===== config.mk =====
export PLATFORM = ihp-sg13g2
export DESIGN_NAME = binary_to_bcd_seq
export DESIGN_NICKNAME = d
export VERILOG_FILES = /design/src/rtl/binary_to_bcd_seq.sv
export SDC_FILE = /design/constraint.sdc
export NUM_CORES = 1
export LEC_CHECK = 0
export BUFFER_PORTS_ARGS = -buffer_cell sg13g2_buf_2
export CAP_MARGIN = 10
export CORE_MARGIN = 20
export CORE_UTILIZATION = 25
export CTS_CLUSTER_SIZE = 5
export DETAILED_ROUTE_END_ITERATION = 7
export PLACE_DENSITY = 0.49
export SYNTH_ARGS = -nofsm -noshare
export SYNTH_HDL_FRONTEND = slang
export SYNTH_SLANG_ARGS = --single-unit

===== constraint.sdc =====
create_clock -name clk -period 1.3 [get_ports clk]
set_input_delay 0.195 -clock clk [delete_from_list [all_inputs] [get_ports clk]]
set_output_delay 0.195 -clock clk [all_outputs]
set_load 0.02 [all_outputs]

===== src/rtl/binary_to_bcd_seq.sv =====
// Sequential binary-to-BCD converter (double-dabble, one bit per clock).
// Optional two's-complement input: the magnitude is converted and the sign
// is reported separately. Digits beyond NUM_DIGITS are dropped; a sticky
// flag records that the magnitude did not fit.
//
// state | meaning
// ------+-------------------------------------------------------------
// IDLE  | waiting for in_valid; in_ready=1
// SHIFT | double-dabble in progress, BIN_WIDTH cycles; busy=1
// DONE  | result held on bcd_out/sign_out/overflow until out_ready

module binary_to_bcd_seq #(
    parameter int BIN_WIDTH   = 32,
    parameter int NUM_DIGITS  = 10,
    parameter int SIGNED_MODE = 0
) (
    input  logic                    clk,
    input  logic                    rst,
    input  logic                    in_valid,
    output logic                    in_ready,
    input  logic [BIN_WIDTH-1:0]    bin_in,
    output logic                    out_valid,
    input  logic                    out_ready,
    output logic [NUM_DIGITS*4-1:0] bcd_out,
    output logic                    sign_out,
    output logic                    overflow,
    output logic                    busy
);

    localparam int BCD_W = NUM_DIGITS * 4;
    localparam int CNT_W = $clog2(BIN_WIDTH + 1);

    typedef enum logic [1:0] {
        IDLE,
        SHIFT,
        DONE
    } state_t;

    state_t               state;
    state_t               state_nxt;

    logic [BIN_WIDTH-1:0] work_bin;
    logic [BCD_W-1:0]     work_bcd;
    logic                 work_sign;
    logic                 work_ovf;
    logic [CNT_W-1:0]     bit_cnt;

    logic                 accept;
    logic                 last_shift;
    logic                 in_neg;
    logic [BIN_WIDTH-1:0] operand;
    logic [BCD_W-1:0]     adj_bcd;
    logic [BCD_W-1:0]     shift_bcd;
    logic                 shift_carry;

    assign accept     = (state == IDLE) && in_valid;
    assign last_shift = (state == SHIFT) && (bit_cnt == CNT_W'(1));
    assign in_neg     = (SIGNED_MODE != 0) && bin_in[BIN_WIDTH-1];

    // Magnitude of the incoming operand; the most negative value maps to
    // 2^(BIN_WIDTH-1), which is still exact as an unsigned BIN_WIDTH word.
    always_comb begin
        operand = bin_in;
        if (in_neg) begin
            operand = ~bin_in + {{(BIN_WIDTH-1){1'b0}}, 1'b1};
        end
    end

    // One double-dabble step: +3 on digits >= 5, then shift in the next
    // operand bit. The bit leaving the top digit is the overflow carry.
    always_comb begin
        adj_bcd = work_bcd;
        for (int i = 0; i < NUM_DIGITS; i++) begin
            if (work_bcd[i*4 +: 4] >= 4'd5) begin
                adj_bcd[i*4 +: 4] = work_bcd[i*4 +: 4] + 4'd3;
            end
        end
        {shift_carry, shift_bcd} = {adj_bcd, work_bin[BIN_WIDTH-1]};
    end

    // State register.
    always_ff @(posedge clk or negedge rst) begin
        if (!rst) begin
            state <= IDLE;
        end else begin
            state <= state_nxt;
        end
    end

    // Next-state and handshake decode.
    always_comb begin
        state_nxt = state;
        in_ready  = 1'b0;
        busy      = 1'b0;
        out_valid = 1'b0;
        case (state)
            IDLE: begin
                in_ready = 1'b1;
                if (in_valid) begin
                    state_nxt = SHIFT;
                end
            end
            SHIFT: begin
                busy = 1'b1;
                if (last_shift) begin
                    state_nxt = DONE;
                end
            end
            DONE: begin
                out_valid = 1'b1;
                if (out_ready) begin
                    state_nxt = IDLE;
                end
            end
            default: begin
                state_nxt = IDLE;
            end
        endcase
    end

    // Working registers: load on accept, step once per SHIFT cycle.
    always_ff @(posedge clk or negedge rst) begin
        if (!rst) begin
            work_bin  <= '0;
            work_bcd  <= '0;
            work_sign <= 1'b0;
            work_ovf  <= 1'b0;
            bit_cnt   <= '0;
        end else if (accept) begin
            work_bin  <= operand;
            work_bcd  <= '0;
            work_sign <= in_neg;
            work_ovf  <= 1'b0;
            bit_cnt   <= CNT_W'(BIN_WIDTH);
        end else if (state == SHIFT) begin
            work_bin  <= {work_bin[BIN_WIDTH-2:0], 1'b0};
            work_bcd  <= shift_bcd;
            work_ovf  <= work_ovf | shift_carry;
            bit_cnt   <= bit_cnt - CNT_W'(1);
        end
    end

    // Result registers capture the final step and hold until the next one.
    always_ff @(posedge clk or negedge rst) begin
        if (!rst) begin
            bcd_out  <= '0;
            sign_out <= 1'b0;
            overflow <= 1'b0;
        end else if (last_shift) begin
            bcd_out  <= shift_bcd;
            sign_out <= work_sign;
            overflow <= work_ovf | shift_carry;
        end
    end

endmodule


Word-level counts from Yosys, hierarchy flattened:

Cells that the tools add are included.

* multiplexer cells: 25
* bitwise operators: 1
* equal/unequal tests: 6
* $lt $le $gt $ge: 10
* $add $sub $neg: 11
* reduce and logical (&&, ||, !) cells: 5

Operator list (number)
* $mux W40: 2
* $mux W32: 2
* $add A4 B2 Y4 const B: 10
* $ge A4 B3 Y1 const B: 10
* $mux W4: 10
* $mux W6: 2
* $eq A6 B1 Y1 const B: 1
* $mux W2: 3
* $ne A2 B2 Y1 const B: 3
* $pmux W2 S3: 1
* $sub A6 B1 Y6 const B: 1
* $mux W1: 5
* $reduce_and A3 Y1: 1
* $eq A2 B1 Y1 const B: 1
* $eq A2 B2 Y1 const B: 1
* $logic_and A1 B1 Y1: 2
* $logic_not A2 Y1: 1
* $reduce_bool A2 Y1: 1
* $or A1 B1 Y1: 1

* register bits after elaboration: 122
* bits of input ports: 36
* output and inout bits: 45
* logic and storage cells: 65

Longest topological paths before layout:

Gate-level depths: netlist of the first run.

* depth after elaboration: 5
* gate-level depth with buffers: 9
* depth with buffers taken out: 5

Worst setup path before layout of the first run:

Ideal clock, no wire load.

* path kind: register to register
* start: reg state[1]
* end: reg bcd_out[11]
* setup time: 128 ps
* clock period less this slack: 957 ps
* path slack: 343 ps
* stages on the path, launching flop included: 9
* data required time: 1172 ps
* path buffers: 4
* arrival time: 830 ps
* cells stage by stage: dfrbpq_1 -> nand2b_2 -> buf_8 -> inv_4 -> nand4_1 -> buf_4 -> buf_16 -> buf_8 -> o21ai_1

* longest elaborated chain between the ends: 2

RTL lines
* start: declaration: RTL line 39 `state_t state;`
* start signal: assignment: RTL line 86 `state <= state_nxt;`
* $eq A2 B1 Y1: RTL line 57 `assign last_shift = (state == SHIFT) && (bit_cnt == CNT_W'(1));`
* $logic_and A1 B1 Y1: RTL line 57
* end signal: assignment: RTL line 150 `bcd_out <= shift_bcd;`
* end: declaration: RTL line 24 `output logic [NUM_DIGITS*4-1:0] bcd_out,`

Every way passes these cells.
A chain may end at the register's enable or synchronous reset.

Worst setup path in the final report of the first run:

* start: reg state[1]
* end: out busy

* longest elaborated chain between the ends: 2

RTL lines
* $eq A2 B1 Y1: RTL line 96 `case (state)`
* $mux W1: RTL line 96
* end: declaration: RTL line 27 `output logic busy`

Every way passes these cells.

==> reports/metrics.yaml, run 1 <==
cells_and_area:
  finalNetCount: 841
  layout-drive-gt1-share: 0.1768
  multi_input_area_mm2: 0.003701
  final_cell_area_mm2: 0.01294
  layout.area.seq_mm2: 0.005977
  antenna_cells: 0
  fillCellCount: 2729
  area_growth_pct: 21.18
global_route:
  grtUsageTotal: 0.04507
  grt_max_degree: 17
  antenna_found_initial: 0
  busiest_layer: "Metal2"
  grt_pass1_wl_um: 31660
  overflow: 0
  grtUsagemetal3: 0.08682
  use_metal2: 0.09362
  gr-usage-metal4: 0
  grt_pass1_vias: 5036
sta:
  hold_violations: 0
  slew_headroom: 0.9071
  post-route-period-util: 0.9329
  slew_viol_final: 0
  fin_crit_ps: 1213
  tightest_slew_ps: 232.8
  rsz0062_at_grt: "no"
  finalSetupViolCount: 0
  drv_fanout: 1
  clock.fmax_mhz: 824.5
  clock_skew_ps: 6.674
  tns_ps: 0
worst_setup_path:
  r2r_end: "overflow"
  critPathKind: "flop to output port"
  cp-start-kind: "flop"
  arrival_ps: 1020
  endpoint_kind: "output port"
  r2r_cells: 7
  required_ps: 1110
  regToRegSetupSlack_ps: 160
  cp_max_fo: 8
  r2r-start: "state[1]"
clocking:
  numCtsBuffers: 49
  clk_pin_slew_ps: 20
  clk_latency_ps: 360
  cts_max_level: 5
  cts_root_buf: "buf_8"
  clock_sinks: 122
  clock_path_buffers: 3
  cts_tree: "built"
pwr:
  max-vdd-ir-drop_uv: 41210
  power_density_mw_per_mm2: 1311
  p_leak_uw: 1.857
logic_synthesis:
  syn_nets: 682
  yosysUniqueCellTypes: 29
  syn_area_mm2: 0.01068
  synth.avg_cell_area_um2: 16.53
  ys.flop_type: "dfrbpq_1"
  synth_warnings: 1
  synth-seq-cells: 122
  seq_area_frac_synth: 0.5596
  postSynthCellCount: 646
min_path:
  hold_path_depth: 3
  hold-path-endpoint: "work_bin[0]"
  min_path_type: "primary input to flop"
  worstHoldStart: "bin_in[0]"
place:
  place_area_mm2: 0.01132
  hpwlAfterDp_um: 15120
  place.gp.congestion: 0.5247
  port_buffers: 79
route:
  wl_metal4_um: 91
  first_pass_iters: 4
  drt_iter0_drc: 130
  vias_per_cell: 5.818
  vias: 4707
  wl_metal2_um: 9560
  wl_per_cell_um: 25.07
  finalWirelength_um: 20280
  post-route-drc-count: 0
  wl_metal3_um: 10630
  ant_nets: 0
floorplan:
  die_w_um: 246.7
  start_util: 0.2583
  n_tap_cell: 0
  chipHeight_um: 246.7
  fp-row-count: 53
  coreArea_mm2: 0.04135
  dieArea_mm2: 0.06086
  top_level_ports: 81
status:
  status: "finished with violations"
  violations: "max-fanout violations"
flow_run:
  maxCapViolCount: 0
-- layout by cell type, fill, tap and decap left out, types with 33 or more instances in the layout --
master    netlist  final
nor2_1         42     42
nand2_1        79     79
buf_8          13     35
dfrbpq_1      122    122
a21oi_1        33     33
buf_1          22     68
a22oi_1        34     34
inv_1          54     60
buf_2          15     86
o21ai_1       144    144
-- metal layers --
layer,share of wire,vias up
Metal1,-,2605
Metal2,0.47,2084
Metal3,0.52,18
Metal4,0.0045,0
Metal5,0,-
-- cell usage after synthesis (3+ instances only) --
cell,n,share of area
nand3_1,14,0.012
dfrbpq_1,122,0.56
a21o_1,4,0.0048
xnor2_1,10,0.014
nor3_1,29,0.025
buf_2,15,0.013
nor2b_1,7,0.0059
o21ai_1,144,0.12
buf_4,3,0.0041
buf_8,13,0.029
buf_1,22,0.015
nand2b_1,9,0.0076
a22oi_1,34,0.035
nor2_1,42,0.029
nand2_1,79,0.054
a21oi_1,33,0.028
inv_1,54,0.028
-- what timing repair did --
action | CTS | global route
endpoints found under the hold margin | 4 | 1
setup buffers | 0 | 0
hold buffers | 4 | 1
gates resized for setup | 1 | 0
setup endpoints to repair | 1 | 0
-- layout make-up --
type                       count  share of cell area
clock buffer                  49              0.1162
inverter                      55             0.02355
sequential                   122              0.4617
clock inverter                 6            0.002523
multi-input combinational    414              0.2860
tie                            1           0.0005607
timing repair buffer         162              0.1095
-- critical path, stage by stage (launching register included) --
cell,delay [ps]
dfrbpq_1,190
nand2b_2,140
inv_4,50
buf_2,140
buf_2,140
-- power breakdown --
part	switching [µW]	internal (µW)
combinational	2350	1500
sequential	777	7270
clock	1410	3650
-- cell families after synthesis --
group | synth area share
compound gates | 0.1910
simple gates | 0.1405
flops | 0.5596
buf+inv | 0.09327
xor+xnor | 0.01495
other cells | 0.0006795
-- sequential cells by signal, summed over array words and instances (netlist names) --
signal and count:
work_ovf 1, bit_cnt 6, overflow 1, work_bin 32, bcd_out 40, work_bcd 40
state 2
-- worst max path at each step --
| stage | slack [ps] | end | cells after the start | startpoint |
|---|---|---|---|---|
| final | 90 | busy | 4 | state[1] |
| after global routing | 4 | busy | 4 | state[1] |
| after CTS | 60 | busy | 4 | state[1] |
| after detailed placement | 130 | bcd_out[37] | 6 | state[1] |
| after global placement | 180 | work_bin[28] | 5 | state[1] |
| after floorplan | 340 | bcd_out[11] | 8 | state[1] |
-- stage by stage --
| step | util | power (µW) | cells | setup slack [ps] | hold WS (ps) |
|---|---|---|---|---|---|
| after floorplan | - | 10880 | 646 | 342.5 | 262.4 |
| after global placement | 0.2738 | 11990 | 749 | 182.7 | 273.4 |
| after detailed placement | 0.2738 | 11990 | 749 | 133.0 | 274.8 |
| after CTS | 0.3126 | 17140 | 808 | 63.73 | 0.5494 |
| after global routing | 0.3130 | 17970 | 809 | 3.922 | 0.1164 |
| final | 0.3130 | 16970 | 809 | 87.18 | 27.62 |
Note: power is estimated with default switching activity, not from simulation.
==> run 2: changes to the inputs <==
Settings changed: CORE_UTILIZATION 25 to 58, PLACE_DENSITY 0.49 to 0.9.
==> run 2 against run 1 <==
Effect of this change:
- the flow still finishes with violations (max-fanout violations)
- critical path depth up 3
- design area down 1.1%
- non-clock buffer count rose by 27
- first-iteration DRC count grew to 2.6 times the previous value
- die area down 49%
- utilization is 40 points higher
- sequential cell count is the same
- via count up 11%
- count of clock-buffer cells in the layout did not move
- register-to-register slack lost 98 ps
- sequential power about the same
==> reports/metrics.yaml, run 2 (synthesis gave the netlist of run 1 again) <==
clocking:
  cts_max_level: 5
  cts_root_buf: "buf_4"
  clk_pin_slew_ps: 40
  clk_latency_ps: 430
  clock_sinks: 122
  cts_tree: "built"
  numCtsBuffers: 49
  cts_setup_buffers: 0
  clock_path_buffers: 3
place:
  hpwlAfterDp_um: 14050
  place_area_mm2: 0.01134
  port_buffers: 79
  place.gp.congestion: 0.5252
global_route:
  grt_max_degree: 17
  grt_pass1_wl_um: 32510
  grt_pass1_vias: 5065
  antenna_found_initial: 0
  overflow: 0
  grtUsageTotal: 0.08942
sta:
  rsz0062_at_grt: "no"
  fin_crit_ps: 1238
  finalSetupViolCount: 0
  slew_headroom: 0.9074
  drv_fanout: 1
  post-route-period-util: 0.9520
  clock.fmax_mhz: 808.1
  tns_ps: 0
  hold_violations: 0
  hold_slack_ps: 17.43
  slew_viol_final: 0
  tightest_slew_ps: 232.1
  clock_skew_ps: 9.671
worst_setup_path:
  endpoint_kind: "flop"
  cp-start-kind: "flop"
  cp_common_cell: "buf_1"
  cp_max_fo: 8
  arrival_ps: 1530
  path_buf_inv: 4
  required_ps: 1590
  worst_path_largest_cell_delay_ps: 200
  r2r-start: "state[1]"
  path_cells: "nand2b_2 -> inv_4 -> buf_1 -> buf_2 -> buf_1 -> a22oi_1 -> o21ai_1"
  path_delay_family: "buffers and inverters"
  slowest_stage: "dfrbpq_1"
  critPathKind: "flop to flop"
  startpoint: "state[1]"
floorplan:
  top_level_ports: 81
  dieArea_mm2: 0.03087
  die_w_um: 175.7
  start_util: 0.5965
  n_tap_cell: 0
  fp-row-count: 35
  chipHeight_um: 175.7
  coreArea_mm2: 0.01791
route:
  ant_nets: 0
  drt_iter0_drc: 342
  first_pass_iters: 5
  vias_per_cell: 6.262
  vias: 5235
  post-route-drc-count: 0
  wl_per_cell_um: 24.43
  finalWirelength_um: 20430
cells_and_area:
  finalNetCount: 868
  antenna_cells: 0
  reg_top3: "bcd_out (40), work_bcd (40), work_bin (32)"
  final_cell_area_mm2: 0.01280
  layout-drive-gt1-share: 0.1878
  layout_commonest_cell: "o21ai_1"
  area_growth_pct: 19.79
  layout_common_cells: "144 x o21ai_1, 122 x dfrbpq_1, 99 x buf_2, 79 x nand2_1, 60 x inv_1"
pwr:
  max-vdd-ir-drop_uv: 13600
  power_density_mw_per_mm2: 1175
  p_leak_uw: 0.4204
  power_uw: 15030
flow_run:
  maxCapViolCount: 0
status:
  status: "finished with violations"
  violations: "max-fanout violations"
min_path:
  min_path_type: "primary input to flop"
  worstHoldStart: "in_valid"
[run 2: changes by cell type in the layout (fill, tap and decap cells not counted), sizes merged]
cell	delta
dlygate4sd3	+29
buf	-2
[run 2: metrics by stage]
step	instances	setup WS [ps]	util
6_report	836	62.45	0.7145
5_1_grt	836	1.755	0.7145
4_1_cts	836	43.31	0.7140
3_5_place_dp	747	8.642	0.6332
3_3_place_gp	747	131.3	0.6332
2_1_floorplan	646	342.5	-
[run 2: what timing repair did]
action                     CTS  global route
hold endpoints to repair    35             0
hold buffers                34             0
setup endpoints to repair    1            24
gates resized for setup      1             5
pin swaps                    0             1
cloned                       0             0
[run 2: cell type report]
cell class                      count  area (µm²)
Timing Repair Buffer              189        1916
Tie cell                            1       7.258
Multi-Input combinational cell    414        3701
Inverter                           55       304.8
Clock buffer                       49       856.4
Clock inverter                      6       32.66
Fill cell                         768        5113
Sequential cell                   122        5977
[run 2: per-layer routing]
layer   GRT usage  share of wire  up-vias  wire, µm
Metal3     0.1241           0.41      194      8281
Metal4   0.002797          0.049        2      1007
Metal2     0.2461           0.54     2390     11130
Metal5          0        0.00034        -         7
Metal1          -              -     2649         -
[run 2: tightest hold or removal path, stage by stage]
cell and delay (ps):
buf_2 80, nand2_1 60, o21ai_1 60
[run 2: path summary, 6_finish.rpt]
kind	to	slack, ps	depth (start not counted)
worst max-delay path	work_bin[20]	60	7
worst min-delay path	work_bin[0]	20	3
worst max register to register	work_bin[20]	60	7
worst min register to register	bcd_out[19]	280	2
max in group asynchronous	work_bcd[32]	470	5
min in group asynchronous	work_bin[21]	360	2
[run 2: power by group]
part	internal, µW	switching (µW)
clock network	1840	1100
registers	7250	815
logic	1570	2460
==> run 3: changes to the inputs <==
Settings changed: ABC_AREA set to 1, CORE_UTILIZATION 58 to 57, PLACE_DENSITY 0.9 to 0.89.
==> run 3 against run 2 <==
Effect of this change:
- register-to-register slack better by 40 ps
- die area is 0.15% higher
- sequential power is 3.5% higher
- the run still ends with max-fanout violations unresolved
- sequential share of layout area is 0.24 points higher
- clock power hardly changed
==> reports/metrics.yaml, run 3 <==
floorplan:
  start_util: 0.5873
  chipHeight_um: 175.8
  dieArea_mm2: 0.03092
  die_w_um: 175.8
  n_tap_cell: 0
  coreArea_mm2: 0.01791
  top_level_ports: 81
  fp-row-count: 35
global_route:
  overflow: 0
  grt_pass1_vias: 5002
  grt_max_degree: 17
  antenna_found_initial: 0
  grt_pass1_wl_um: 33260
  grtUsageTotal: 0.09270
logic_synthesis:
  synth_xor_area_frac: 0.02484
  yosysUniqueCellTypes: 25
  synth_top_area_share: 0.5683
  synth-seq-cells: 122
  synth.mux.area_fraction: 0
  syn_area_mm2: 0.01052
  yosys.area.top_type: "dfrbpq_1"
  synth_warnings: 1
  synth.avg_cell_area_um2: 16.26
  synth_compound_area_frac: 0.1344
  ys_top_cells_by_area: "dfrbpq_1 57%, nand2_1 12%, o21ai_1 6.6%"
  postSynthCellCount: 647
  ys.flop_type: "dfrbpq_1"
  yosysMostFrequentCell: "nand2_1"
  synth_comb_area_leader: "simple AND/OR/NAND/NOR gates"
  synth_common_cells: "167 x nand2_1, 122 x dfrbpq_1, 91 x inv_1"
  synth-simple-area-share: 0.1646
  seq_area_frac_synth: 0.5683
  syn_nets: 683
clocking:
  clk_latency_ps: 420
  numCtsBuffers: 49
  cts_root_buf: "buf_4"
  cts_tree: "built"
  clock_sinks: 122
  cts_max_level: 5
  clk_pin_slew_ps: 40
  clock_path_buffers: 3
route:
  wl_metal4_um: 1267
  vias: 5082
  wl_metal3_um: 8404
  finalWirelength_um: 21080
  first_pass_iters: 5
  ant_nets: 0
  wl_per_cell_um: 24.77
  wl_metal2_um: 11320
  post-route-drc-count: 0
  drt_iter0_drc: 385
  vias_per_cell: 5.972
pwr:
  p_leak_uw: 0.4281
  power_density_mw_per_mm2: 1318
  max-vdd-ir-drop_uv: 35170
sta:
  finalSetupViolCount: 0
  rsz0062_at_grt: "no"
  drv_fanout: 1
  clock.fmax_mhz: 813.1
  tns_ps: 0
  slew_viol_final: 0
  post-route-period-util: 0.9460
  slew_headroom: 0.9053
  clock_skew_ps: 7.472
  hold_slack_ps: 35.78
  fin_crit_ps: 1230
  tightest_slew_ps: 237.4
  hold_violations: 0
cells_and_area:
  area_growth_pct: 21.06
  fin_util: 0.7110
  final_cell_area_mm2: 0.01273
  finalNetCount: 883
  final_cells: 851
  antenna_cells: 0
  layout-drive-gt1-share: 0.2080
  layout.area.seq_mm2: 0.005978
  reg_top3: "bcd_out (40), work_bcd (40), work_bin (32)"
  multi_input_area_mm2: 0.003407
  layout_common_cells: "167 x nand2_1, 121 x dfrbpq_1, 97 x inv_1, 94 x buf_2, 76 x o21ai_1"
  layout_commonest_cell: "nand2_1"
  fillCellCount: 762
status:
  violations: "max-fanout violations"
  status: "finished with violations"
worst_setup_path:
  cp-start-kind: "flop"
  endpoint_kind: "output port"
  cp_max_fo: 8
  regToRegSetupSlack_ps: 100
  required_ps: 1110
  slowest_stage: "dfrbpq_2"
  worst_path_largest_cell_delay_ps: 200
  r2r_cells: 8
  cp_common_cell: "buf_8"
  path_cells: "inv_2 -> nor2_2 -> buf_8 -> buf_8 -> buf_16 -> buf_8"
  arrival_ps: 1030
  critPathKind: "flop to output port"
place:
  port_buffers: 79
  dp_cells: 763
  place_area_mm2: 0.01123
  hpwlAfterDp_um: 14610
  place.gp.congestion: 0.5306
flow_run:
  maxCapViolCount: 0
min_path:
  hold_path_depth: 3
  min_path_type: "primary input to flop"
==> run 3: changes by cell type after synthesis, sizes merged, moves of 5 or more <==
cell / before / now
a21oi: 34 / 39
buf: 54 / 29
inv: 55 / 103
nand2: 79 / 177
nand2b: 10 / 2
nor2: 43 / 27
nor2b: 7 / 1
nor3: 30 / 0
o21ai: 144 / 76
xnor2: 10 / 18
==> run 3: metrics by stage <==
step | worst slack [ps] | power [µW]
3_3_place_gp | 199.6 | 13070
2_1_floorplan | 349.2 | 12020
3_5_place_dp | 140.9 | 13460
4_1_cts | 2.662 | 16650
5_1_grt | 0.7523 | 17750
6_report | 70.18 | 16780
==> run 3: cell families (layout without fill, tap and decap cells) <==
group	after synthesis	after routing
buf+inv	132	336
xor+xnor	18	18
flops	122	122
other cells	1	1
simple gates	225	225
compound gates	149	149
==> run 3: area by class of cell <==
type                            instances  area share
Clock buffer                           49     0.06726
Tie cell                                1   0.0005700
Timing Repair Buffer                  178      0.1448
Clock inverter                          6    0.002565
Inverter                              103     0.04773
Multi-Input combinational cell        392      0.2676
Sequential cell                       122      0.4695
==> run 3: metal layers <==
metal   part of all wire  track usage  up-vias
Metal1                 -            -     2564
Metal2              0.54       0.2517     2293
Metal3              0.40       0.1318      217
Metal4             0.060     0.002054        8
Metal5            0.0040            0        -
==> run 3: path summary, 6_finish.rpt <==
kind | start | end
worst max-delay path | state[0] | busy
worst min-delay path | bin_in[3] | work_bin[3]
worst max register to register | state[0] | work_bin[7]
worst min register to register | bcd_out[16] | bcd_out[16]
max in group asynchronous | rst | work_bin[23]
min in group asynchronous | rst | work_bcd[36]
==> run 3: what timing repair did <==
action | 4_1_cts | 5_1_grt
setup buffers | 2 | 1
hold buffers | 30 | 0
endpoints found under the setup margin | 1 | 33
pin swaps | 1 | 2
endpoints found under the hold margin | 30 | 0
gates cloned | 0 | 0
gates resized for setup | 9 | 10
==> run 3: critical path: cells and delay by family, from the launching register on <==
family | cells | cell delay (ps)
flip-flops | 1 | 200
buffers and inverters | 5 | 340
AND/OR/NAND/NOR | 1 | 70
==> run 3: where the power goes <==
part           internal (µW)  switching (µW)  total (µW)
clock network           1840            1110        2950
registers               7650             692        8350
logic                   2080            3410        5490
total                  11600            5210       16800
